### config.mk
export PLATFORM = ihp-sg13g2
export DESIGN_NAME = controle_reproducao
export DESIGN_NICKNAME = d
export VERILOG_FILES = /design/src/rtl/controle_reproducao.sv
export SDC_FILE = /design/constraint.sdc
export NUM_CORES = 1
export LEC_CHECK = 0
export BUFFER_PORTS_ARGS = -buffer_cell sg13g2_buf_2
export CORE_AREA = 25 25 88 91
export CTS_CLUSTER_DIAMETER = 200
export DETAILED_ROUTE_END_ITERATION = 7
export DIE_AREA = 0 0 113 116
export PLACE_DENSITY = 0.83
export SLEW_MARGIN = 20
export SYNTH_ARGS = -nofsm -noshare
export SYNTH_HDL_FRONTEND = slang
export SYNTH_SLANG_ARGS = --single-unit
### constraint.sdc
create_clock -name clock -period 3.4 [get_ports clock]
set_input_delay 0.34 -clock clock [delete_from_list [all_inputs] [get_ports clock]]
set_output_delay 0.34 -clock clock [all_outputs]
set_load 0.05 [all_outputs]
### src/rtl/controle_reproducao.sv
// Playback/practice sequencer for the FPGAudio datapath: walks one stored song,
// one note per address, decoding every datapath strobe from the state register.
module controle_reproducao #(
  parameter int MAX_ERROS = 7,
  parameter int TEMPO_W   = 4
) (
  input  logic               clock,
  input  logic               reset,
  input  logic               iniciar,
  input  logic               parar,
  input  logic               modo_pratica,
  input  logic               pulso_meio,
  input  logic [TEMPO_W-1:0] memoria_tempo,
  input  logic               fim_musica,
  input  logic               nota_feita,
  input  logic               nota_correta,
  input  logic               fimTF,
  input  logic               fimTempo,
  output logic               zeraC,
  output logic               contaC,
  output logic               zeraR,
  output logic               registraR,
  output logic               registra_erro,
  output logic               leds_mem,
  output logic               ativa_leds,
  output logic               toca,
  output logic               zeraMetro,
  output logic               contaMetro,
  output logic               zeraTF,
  output logic               contaTF,
  output logic               zeraTempo,
  output logic               contaTempo,
  output logic [2:0]         erros,
  output logic               pronto,
  output logic               timeout,
  output logic [3:0]         db_estado
);

  localparam logic [3:0] S_IDLE     = 4'd0;
  localparam logic [3:0] S_PREPARA  = 4'd1;
  localparam logic [3:0] S_CARREGA  = 4'd2;
  localparam logic [3:0] S_CHECA    = 4'd3;
  localparam logic [3:0] S_MOSTRA   = 4'd4;
  localparam logic [3:0] S_ESPERA   = 4'd5;
  localparam logic [3:0] S_REGISTRA = 4'd6;
  localparam logic [3:0] S_COMPARA  = 4'd7;
  localparam logic [3:0] S_FEEDBACK = 4'd8;
  localparam logic [3:0] S_PROXIMO  = 4'd9;
  localparam logic [3:0] S_FIM      = 4'd10;
  localparam logic [3:0] S_TIMEOUT  = 4'd11;

  localparam logic [3:0]       MAX_E = 4'(MAX_ERROS);
  localparam logic [TEMPO_W:0] UM    = (TEMPO_W+1)'(1);

  typedef struct packed {
    logic zeraC, contaC, zeraR, registraR, registra_erro;
    logic leds_mem, ativa_leds, toca, zeraMetro, contaMetro;
    logic zeraTF, contaTF, zeraTempo, contaTempo, pronto, timeout;
  } ctrl_t;

  logic [3:0]         estado, prox;
  logic [TEMPO_W-1:0] dur;
  logic               modo;
  logic               nota_ant;
  ctrl_t              ctl;

  logic               nota_sobe, fim_nota, limite;
  logic [TEMPO_W:0]   alvo;
  logic [3:0]         erros_inc;

  assign nota_sobe = nota_feita & ~nota_ant;
  // A zero duration still plays for one half-beat.
  assign alvo      = (memoria_tempo == '0) ? UM : {1'b0, memoria_tempo};
  assign fim_nota  = pulso_meio && (({1'b0, dur} + UM) == alvo);
  assign erros_inc = {1'b0, erros} + 4'd1;
  assign limite    = !nota_correta && (erros_inc >= MAX_E);

  always_comb begin
    prox = estado;
    case (estado)
      S_IDLE:     if (iniciar) prox = S_PREPARA;
      S_PREPARA:  prox = S_CARREGA;
      S_CARREGA:  prox = S_CHECA;
      S_CHECA:    prox = fim_musica ? S_FIM : S_MOSTRA;
      S_MOSTRA:   if (fim_nota) prox = modo ? S_ESPERA : S_PROXIMO;
      S_ESPERA:   if (nota_sobe) prox = S_REGISTRA;
                  else if (fimTempo) prox = S_TIMEOUT;
      S_REGISTRA: prox = S_COMPARA;
      S_COMPARA:  prox = limite ? S_TIMEOUT : S_FEEDBACK;
      S_FEEDBACK: if (fimTF) prox = S_PROXIMO;
      S_PROXIMO:  prox = S_CARREGA;
      S_FIM,
      S_TIMEOUT:  if (iniciar) prox = S_PREPARA;
      default:    prox = S_IDLE;
    endcase
    if (parar) prox = S_IDLE;
  end

  always_ff @(posedge clock or negedge reset) begin
    if (!reset) begin
      estado   <= S_IDLE;
      dur      <= '0;
      erros    <= '0;
      modo     <= 1'b0;
      nota_ant <= 1'b0;
    end else begin
      estado   <= prox;
      nota_ant <= nota_feita;
      if (parar) erros <= '0;
      else begin
        case (estado)
          S_PREPARA: begin
            erros <= '0;
            modo  <= modo_pratica;
          end
          S_CARREGA: dur <= '0;
          S_MOSTRA:  if (pulso_meio) dur <= dur + 1'b1;
          S_COMPARA: if (!nota_correta && erros != 3'd7) erros <= erros + 3'd1;
          default: ;
        endcase
      end
    end
  end

  always_comb begin
    ctl = '0;
    case (estado)
      S_PREPARA: begin
        ctl.zeraC = 1'b1; ctl.zeraR = 1'b1; ctl.zeraMetro = 1'b1;
        ctl.zeraTF = 1'b1; ctl.zeraTempo = 1'b1;
      end
      S_CARREGA: begin
        ctl.zeraTempo = 1'b1; ctl.zeraTF = 1'b1;
      end
      S_MOSTRA: begin
        ctl.leds_mem = 1'b1; ctl.ativa_leds = 1'b1;
        ctl.toca = 1'b1; ctl.contaMetro = 1'b1;
      end
      S_ESPERA: begin
        ctl.contaTempo = 1'b1; ctl.contaMetro = 1'b1;
      end
      S_REGISTRA: begin
        ctl.registraR = 1'b1; ctl.registra_erro = 1'b1;
      end
      // Echo of the player's note: LEDs/buzzer fed from the note register.
      S_FEEDBACK: begin
        ctl.ativa_leds = 1'b1; ctl.toca = 1'b1; ctl.contaTF = 1'b1;
      end
      S_PROXIMO: ctl.contaC  = 1'b1;
      S_FIM:     ctl.pronto  = 1'b1;
      S_TIMEOUT: ctl.timeout = 1'b1;
      default: ;
    endcase
  end

  assign {zeraC, contaC, zeraR, registraR, registra_erro,
          leds_mem, ativa_leds, toca, zeraMetro, contaMetro,
          zeraTF, contaTF, zeraTempo, contaTempo, pronto, timeout} = ctl;
  assign db_estado = estado;

endmodule

==> metrics.txt, run 1 <==
outcome=finished clean; max-fanout violation count=0; Final #Nets=182; final hold vios=0; hold endpoint=nota_ant; Routed WL per cell=26.31 µm; Simple-Gate Fraction of Synth Area=0.3081; Leakage=129.8 nW; xor/xnor cell area share of the yosys netlist=0.04980; Starting Density=0.4362; Syn Inst Count=130; crit share post-route=0.4364; slew of the pin with the lowest slew margin=between 0.3 and 0.4 ns; via/cell ratio=5.940; Final Setup Violations=0; initial antenna violation count=0; Metal3 wire length=1.737 mm; global route overflow=0; wire length on Metal4=around 62 µm; DR iter-0 viols=150; area of placed instances=about 2000 µm²; Netlist cell types=26; H-tree depth=1; total track usage=0.04705; fraction of layout cells with a size suffix above 1=0.2530; drt pass-1 iters=4; max-slew violations=0; Synth Area per Inst=13.45 µm²; CTS tree=built; Num CTS Buffers=3; CP max FO=8; reg2reg end=db_estado[3]; DRT antenna net count=0; Critical Path End Type=primary output; clock slew at reported path FFs=0.07 ns; RSZ-0062 raised after global routing=no; fin crit period=1.484 ns; boundary pin count=38; Primary FF master, synth=dfrbpq_1; WL final=around 4.4 mm; R2R Setup Slk=2.02 ns; startpoint types=flop; Core Area=4010 µm²; CTS resizes=0; Layout Skew=0.001815 ns; Hold Path Class=input port to flop; Clock Latency Late Sink=0.17 ns; Reg2Reg Depth=6; hold_sp=nota_feita; top-count cell post-synth=nor2_1; Post-CTS Setup Inserts=0; chip width=113 µm; fin area=2059 µm²; Synth area leader=dfrbpq_1; DP HPWL=3.717 mm; peak supply drop=3.009 mV; clk buf depth=2; IO Port Bufs=37; Final TNS setup=0 ns; syn nets=145; # rows=17; max-cap viol count=0; die area=13110 µm²; Syn Std Cell Area=1749 µm²; Ant. Diodes=0; #FFs+latches synth=13; post-synthesis mux area share=0.03112; Critical Path RT=between 3 and 4 ns; Min-Delay Path Depth=1; first-pass GRT wire length=between 6 and 7 mm; area fraction of the dominant cell type after synthesis=0.3641; Tap Cells=0; clk root buf=buf_2; maximum clock rate=674.0 MHz; Synth area leaders=dfrbpq_1 36%, o21ai_1 7.3%, nor2_1 7.1%, a21oi_1 5.2%, nor2b_1 4.1%; hold_buf cts=0; largest family of logic cells by synthesized area=simple AND/OR/NAND/NOR gates; CTS Sinks=13; most instantiated cells after synthesis=17 x nor2_1, 14 x o21ai_1, 13 x dfrbpq_1; Power Density=366.2 nW/µm²; Yosys warnings=1; DRT Metal2 WL=2.567 mm; register area share after synthesis=0.3641; Residual DRC=0; post-synthesis compound-gate area fraction=0.1815; WP data arrival=approximately 1.1 ns; GPL Wtd Cong=0.5193; RR Startpoint=db_estado[3]; Die Ht=116 µm; Rel. slew slack=0.8556; routed vias=986; largest net degree at the start of global routing=9; number of global-route vias before repair=975; CP Class=flop to primary output; Area growth syn-to-layout=17.74%
-- worst max-delay path by stage --
stage	startpoint	endpoint	slack, ns	depth (start not counted)
6_report	db_estado[2]	leds_mem	1.92	4
3_3_place_gp	memoria_tempo[2]	db_estado[3]	2.06	7
4_1_cts	db_estado[2]	leds_mem	1.93	4
2_1_floorplan	db_estado[0]	zeraTempo	1.78	3
3_5_place_dp	memoria_tempo[2]	db_estado[3]	1.99	7
5_1_grt	db_estado[2]	leds_mem	1.81	4
-- where the power goes --
group	internal [mW]	switching, mW
Combinational	0.138	0.282
Sequential	0.252	0.0341
Clock	0.0186	0.0298
Total	0.408	0.346
-- per-layer routing --
metal,up-vias,global-route usage,part of all wire
Metal5,-,0,0
Metal4,0,0,0.014
Metal3,19,0.06635,0.40
Metal2,446,0.1280,0.59
Metal1,521,-,-
-- final cells by class --
class                      instances  area, µm²
timing repair buffer              41      364.7
inverter                           5      27.22
multi-input combinational        103      997.9
clock inverter                     1      5.443
sequential                        13      636.9
fill                             249       1950
clock buffer                       3      27.22
-- logic make-up (layout without fill, tap and decap cells) --
| logic type | count (synthesis) | in the layout |
|---|---|---|
| XOR/XNOR | 6 | 6 |
| multiplexers | 3 | 3 |
| AO/OA/AOI/OAI | 32 | 32 |
| AND/OR/NAND/NOR | 62 | 62 |
| buffers and inverters | 14 | 50 |
| flip-flops | 13 | 13 |
-- state kept, by name (all words and copies together), names as in the netlist --
register,cells
dur,4
erros,3
nota_ant,1
db_estado,4
modo,1
-- worst max-delay path, stage by stage, from the launching register on --
cell and delay (ns):
dfrbpq_1 0.30, buf_1 0.17, nand2b_2 0.14, nor2_1 0.17, buf_2 0.19
-- cell usage in the layout, fill, tap and decap left out, types with 4 or more instances in the layout --
cell type	instances
buf_2	40
nor2_1	17
o21ai_1	14
dfrbpq_1	13
a21oi_1	10
nor2b_1	8
nor3_1	8
nand2_1	7
inv_1	6
and2_1	5
nand2b_1	4
xnor2_1	4
buf_1	4
-- per-stage QoR --
step	setup slack (ns)	cells	util	power (mW)	hold slack, ns
finish	1.916	166	0.5136	0.7541	0.2558
global route	1.810	166	0.5136	0.7970	0.2414
CTS	1.926	166	0.5136	0.7558	0.2521
detailed placement	1.992	162	0.5054	0.7091	0.3126
global placement	2.063	162	0.5054	0.7003	0.2896
floorplan	1.784	130	-	0.6082	0.2825
(Power assumes the default switching activity.)
==> run 2: changes to the inputs <==
==> constraint.sdc (replaced) <==
create_clock -name clock -period 1.55 [get_ports clock]
set_input_delay 0.155 -clock clock [delete_from_list [all_inputs] [get_ports clock]]
set_output_delay 0.155 -clock clock [all_outputs]
set_load 0.05 [all_outputs]
==> run 2 against run 1 <==
Wire length is 4.4% lower. Setup slack got worse by 1.7 ns. Non-clock buffer count up 2. Sequential share of layout area fell by 0.30 points. Power rose by 120%. Critical endpoint is now db_estado[3]. Highest routed layer unchanged.
==> metrics.txt, run 2 (same netlist as run 1, synthesis figures left out) <==
peak supply drop=6.181 mV (+110%); Layout Skew=0.0006359 ns (-0.001179 ns); Core Area=4010 µm² (unchanged); Residual DRC=0 (unchanged); DRT antenna net count=0 (unchanged); Final #Nets=184 (+1.1%); largest net degree at the start of global routing=9 (unchanged); Tap Cells=0 (unchanged); # rows=17 (unchanged); Starting Density=0.4362 (unchanged); via/cell ratio=5.988 (+0.81%); max-cap viol count=0 (unchanged); Clock Latency Late Sink=0.17 ns (about the same); Ant. Diodes=0 (unchanged); startpoint types=flop; total track usage=0.04532 (-0.001722); DR iter-0 viols=176 (+17%); multi-input combinational cell area=1002 µm² (+0.36%); global route overflow=0 (unchanged); Hold Path Class=input port to flop; clk buf depth=2 (unchanged); max-fanout violation count=0 (unchanged); routed vias=1006 (+2.0%); final hold vios=0 (unchanged); CTS Sinks=13 (unchanged); IO Port Bufs=37 (unchanged); commonest non-fill, non-tap cell in the layout=buf_2; Leakage=129.8 nW (about the same); first-pass GRT wire length=6.588 mm (-2.3%); Register Area=636.9 µm² (unchanged); CP max FO=8 (unchanged); die area=13110 µm² (unchanged); GPL Wtd Cong=0.5109 (-1.6%); fin crit period=1.365 ns; H-tree depth=1 (unchanged); Num CTS Buffers=3 (unchanged); Critical Path RT=1.58 ns (-1.48 ns); clk root buf=buf_2; CTS resizes=0 (unchanged); Routed WL per cell=24.84 µm (-5.6%); maximum clock rate=732.7 MHz; initial antenna violation count=0 (unchanged); DP HPWL=3.643 mm (-2.0%); Final Setup Violations=0 (unchanged); Rel. slew slack=0.8723 (+0.01677); drt pass-1 iters=4 (unchanged); crit share post-route=0.8805; WP data arrival=1.39 ns (+0.25 ns); slew of the pin with the lowest slew margin=0.3202 ns (-0.04204 ns); Die Ht=116 µm (unchanged); commonest non-fill, non-tap cells in the layout=41 x buf_2, 16 x nor2_1, 14 x o21ai_1, 13 x dfrbpq_1, 10 x a21oi_1; number of global-route vias before repair=1005 (+3.1%); fraction of layout cells with a size suffix above 1=0.2619 (+0.008893); chip width=113 µm (unchanged); Critical Path End Type=flop; CP Class=flop to flop; Post-CTS Setup Inserts=0 (unchanged); post-layout util=0.5186 (+0.004977); fin area=2079 µm² (+0.97%); max-slew violations=0 (unchanged); boundary pin count=38 (unchanged); Final TNS setup=0 ns (unchanged); CTS tree=built; WL final=4.173 mm (-4.4%); hold_buf cts=0 (unchanged); outcome=finished clean; Power Density=794.5 nW/µm² (+120%); RSZ-0062 raised after global routing=no; clock slew at reported path FFs=0.07 ns (about the same); area of placed instances=2047 µm² (+0.98%); Fillers=243 (-2.4%); Area growth syn-to-layout=18.88%
[run 2: changes by cell type in the layout (fill, tap and decap cells not counted)]
cell | previous run | this run
buf_1 | 4 | 5
nor2_1 | 17 | 16
buf_2 | 40 | 41
nor2_2 | 0 | 1
[run 2: cell type report]
cell class	instances	share of cell area
Clock buffer	3	0.01309
Sequential cell	13	0.3063
Timing Repair Buffer	43	0.1832
Inverter	5	0.01309
Multi-Input combinational cell	103	0.4817
Clock inverter	1	0.002618
[run 2: stage by stage]
| stage | setup WS (ns) | std cells | hold WS (ns) | total power [mW] |
|---|---|---|---|---|
| finish | 0.1852 | 168 | 0.07658 | 1.652 |
| global placement | 0.2784 | 164 | 0.2561 | 1.544 |
| CTS | 0.1673 | 168 | 0.06964 | 1.660 |
| floorplan | 0.01493 | 130 | 0.1872 | 1.337 |
| detailed placement | 0.1925 | 164 | 0.2592 | 1.558 |
| global route | 0.009160 | 168 | 0.05813 | 1.758 |
[run 2: path summary, 6_finish.rpt]
| kind | slack [ns] | cells past startpoint | end | startpoint |
|---|---|---|---|---|
| hold / removal | 0.08 | 1 | nota_ant | nota_feita |
| min in group asynchronous | 0.20 | 1 | dur[3] | reset |
| setup / recovery | 0.19 | 6 | db_estado[3] | dur[0] |
| max in group asynchronous | 1.06 | 2 | modo | reset |
| hold reg to reg | 0.32 | 2 | erros[2] | erros[2] |
| setup reg to reg | 0.19 | 6 | db_estado[3] | dur[0] |
[run 2: routing by layer]
metal   wire length, µm  global-route usage  vias to the layer above
Metal5                0                   0                        -
Metal4              127           0.0007032                        0
Metal3             1613             0.06495                       30
Metal2             2432              0.1213                      445
Metal1                -                   -                      531
[run 2: critical path, cell delays in order (launching register included)]
cell,delay (ns)
dfrbpq_1,0.29
nand3_1,0.18
xnor2_1,0.11
nand4_1,0.13
o21ai_1,0.24
nand2_2,0.11
a221oi_1,0.17
[run 2: report_power, final]
part           switching (mW)  total (mW)  internal, mW
logic                   0.616       0.927         0.310
clock network          0.0655       0.106        0.0408
registers              0.0670       0.619         0.552
total                   0.749        1.65         0.903
==> run 3: changes to the inputs <==
--- a/config.mk
+++ b/config.mk
@@ -5,13 +5,14 @@
 export SDC_FILE = /design/constraint.sdc
 export NUM_CORES = 1
 export LEC_CHECK = 0
-export BUFFER_PORTS_ARGS = -buffer_cell sg13g2_buf_2
 export CORE_AREA = 25 25 88 91
 export CTS_CLUSTER_DIAMETER = 200
 export DETAILED_ROUTE_END_ITERATION = 7
 export DIE_AREA = 0 0 113 116
-export PLACE_DENSITY = 0.83
+export DONT_BUFFER_PORTS = 1
+export PLACE_DENSITY = 0.72
 export SLEW_MARGIN = 20
 export SYNTH_ARGS = -nofsm -noshare
 export SYNTH_HDL_FRONTEND = slang
 export SYNTH_SLANG_ARGS = --single-unit
+export TNS_END_PERCENT = 20
==> run 3 against run 2 <==
Global-route usage shrank 0.16 points. Setup slack improved by 0.016 ns. Clock skew rose by 0.0074 ns. Via count decreased by 7.6%. Register-to-register slack gained 0.02 ns. Clock-buffer cell count stayed put. Power down 4.1%. First-iteration DRC count decreased by 57%. Highest routed layer unchanged.
==> metrics.txt, run 3 (same netlist as run 1, synthesis figures left out) <==
outcome=finished clean; Routed WL per cell=28.10 µm (+13%); # rows=17 (unchanged); Power Density=845.9 nW/µm² (+6.5%); max-slew violations=0 (unchanged); clk buf depth=2 (unchanged); Critical Path End Type=flop; boundary pin count=38 (unchanged); total track usage=0.04368 (-0.001644); Layout Skew=0.008018 ns (+0.007382 ns); chip width=113 µm (unchanged); CTS tree=built; post-layout util=0.4670 (-0.05158); Final Setup Violations=0 (unchanged); slew of the pin with the lowest slew margin=0.3486 ns (+0.02848 ns); via/cell ratio=6.370 (+6.4%); IO Port Bufs=0 (-100%); commonest non-fill, non-tap cells in the layout=16 x nor2_1, 16 x buf_1, 14 x o21ai_1, 13 x dfrbpq_1, 10 x a21oi_1; Die Ht=116 µm (unchanged); DR iter-0 viols=76 (-57%); peak supply drop=9.782 mV (+58%); highest routed layer=Metal4; Metal3 wire length=1.681 mm (+4.2%); DRT Metal2 WL=2.296 mm (-5.6%); Crit path largest cell delay=0.29 ns (about the same); Critical Path RT=1.59 ns (about the same); clock slew at reported path FFs=0.08 ns (about the same); CP max FO=8 (unchanged); RSZ-0062 raised after global routing=no; Leakage=135.8 nW (+4.6%); Area growth syn-to-layout=7.054%; CTS resizes=0 (unchanged); max-cap viol count=0 (unchanged); wire length on Metal4=124 µm (-2.4%); Power Total=1.584 mW (-4.1%); WL final=4.102 mm (-1.7%); fraction of layout cells with a size suffix above 1=0.06849 (-0.1934); drt pass-1 iters=4 (unchanged); number of global-route vias before repair=904 (-10%); fin crit period=1.349 ns (-0.01557 ns); final worst slack=0.2008 ns (+0.01557 ns); first-pass GRT wire length=6.264 mm (-4.9%); Clock Latency Late Sink=0.18 ns (about the same); DP HPWL=3.470 mm (-4.8%); initial antenna violation count=0 (unchanged); critical path's top delay family=simple AND/OR/NAND/NOR gates; startpoint types=flop; DRT antenna net count=0 (unchanged); CTS Sinks=13 (unchanged); crit share post-route=0.8705 (-0.01005); H-tree depth=1 (unchanged); Core Area=4010 µm² (unchanged); final hold vios=0 (unchanged); Ant. Diodes=0 (unchanged); global route overflow=0 (unchanged); CP Class=flop to flop; Rel. slew slack=0.8610 (-0.01136); Final TNS setup=0 ns (unchanged); CP max stage cell=dfrbpq_1; die area=13110 µm² (unchanged); max-fanout violation count=0 (unchanged); WP data arrival=1.39 ns (about the same); Residual DRC=0 (unchanged); routed vias=930 (-7.6%); Place WS=0.2451 ns (+0.05265 ns); GPL Wtd Cong=0.5138 (+0.57%); Final #Nets=162 (-12%); Num CTS Buffers=3 (unchanged); crit path cell chain=nand3_1 > xnor2_1 > nand4_1 > o21ai_1 > nand2_2 > a221oi_1; Worst Path Buf+Inv=0 (unchanged); Tap Cells=0 (unchanged); largest net degree at the start of global routing=14 (+5); maximum clock rate=741.2 MHz (+1.2%); clk root buf=buf_2; Starting Density=0.4362 (unchanged); Hold Path Class=input port to flop
-- run 3: cell count changes in the layout (fill, tap and decap cells not counted) --
cell           previous run  this run
buf_2                    41         6
dlygate4sd3_1             0         1
buf_4                     0         1
buf_1                     5        16
-- run 3: repair_timing --
| item | in CTS | in global routing |
|---|---|---|
| hold endpoints to repair | 1 | 0 |
| hold buffers | 1 | 0 |
| setup buffers | 0 | 0 |
-- run 3: final cells by class --
type / instances / area, µm²
fill: 266 / 2137
inverter: 5 / 27.22
sequential: 13 / 636.9
clock buffer: 3 / 27.22
clock inverter: 1 / 5.443
multi-input combinational: 103 / 1002
timing repair buffer: 21 / 174.2
-- run 3: metrics by stage --
stage / cells / cell area [µm²] / hold slack (ns)
2_1_floorplan: 130 / 1753 / 0.1872
6_report: 146 / 1872 / 0.02044
5_1_grt: 146 / 1872 / 0.009754
3_3_place_gp: 141 / 1823 / 0.1882
3_5_place_dp: 141 / 1823 / 0.1883
4_1_cts: 146 / 1872 / 0.01902
-- run 3: worst register-to-register path: stages, from the launching register on --
cell and delay, ns:
dfrbpq_1 0.29, nand3_1 0.19, xnor2_1 0.12, nand4_1 0.13, o21ai_1 0.22, nand2_2 0.10
a221oi_1 0.16
-- run 3: power breakdown --
group / total, mW / switching (mW) / internal (mW)
logic: 0.853 / 0.592 / 0.262
clock network: 0.110 / 0.0689 / 0.0409
registers: 0.621 / 0.0690 / 0.552
total: 1.58 / 0.730 / 0.854
-- run 3: path summary, 6_finish.rpt --
check / start / endpoint / slack, ns / depth (start not counted)
max in group asynchronous: reset / modo / 1.45 / 0
hold reg to reg: dur[2] / dur[2] / 0.34 / 2
hold / removal: parar / db_estado[0] / 0.02 / 1
setup / recovery: dur[0] / db_estado[3] / 0.20 / 6
setup reg to reg: dur[0] / db_estado[3] / 0.20 / 6
min in group asynchronous: reset / dur[2] / 0.07 / 0
-- run 3: routing by layer --
layer	vias up	GRT usage
Metal5	-	0
Metal4	0	0
Metal3	32	0.06215
Metal2	412	0.1181
Metal1	486	-
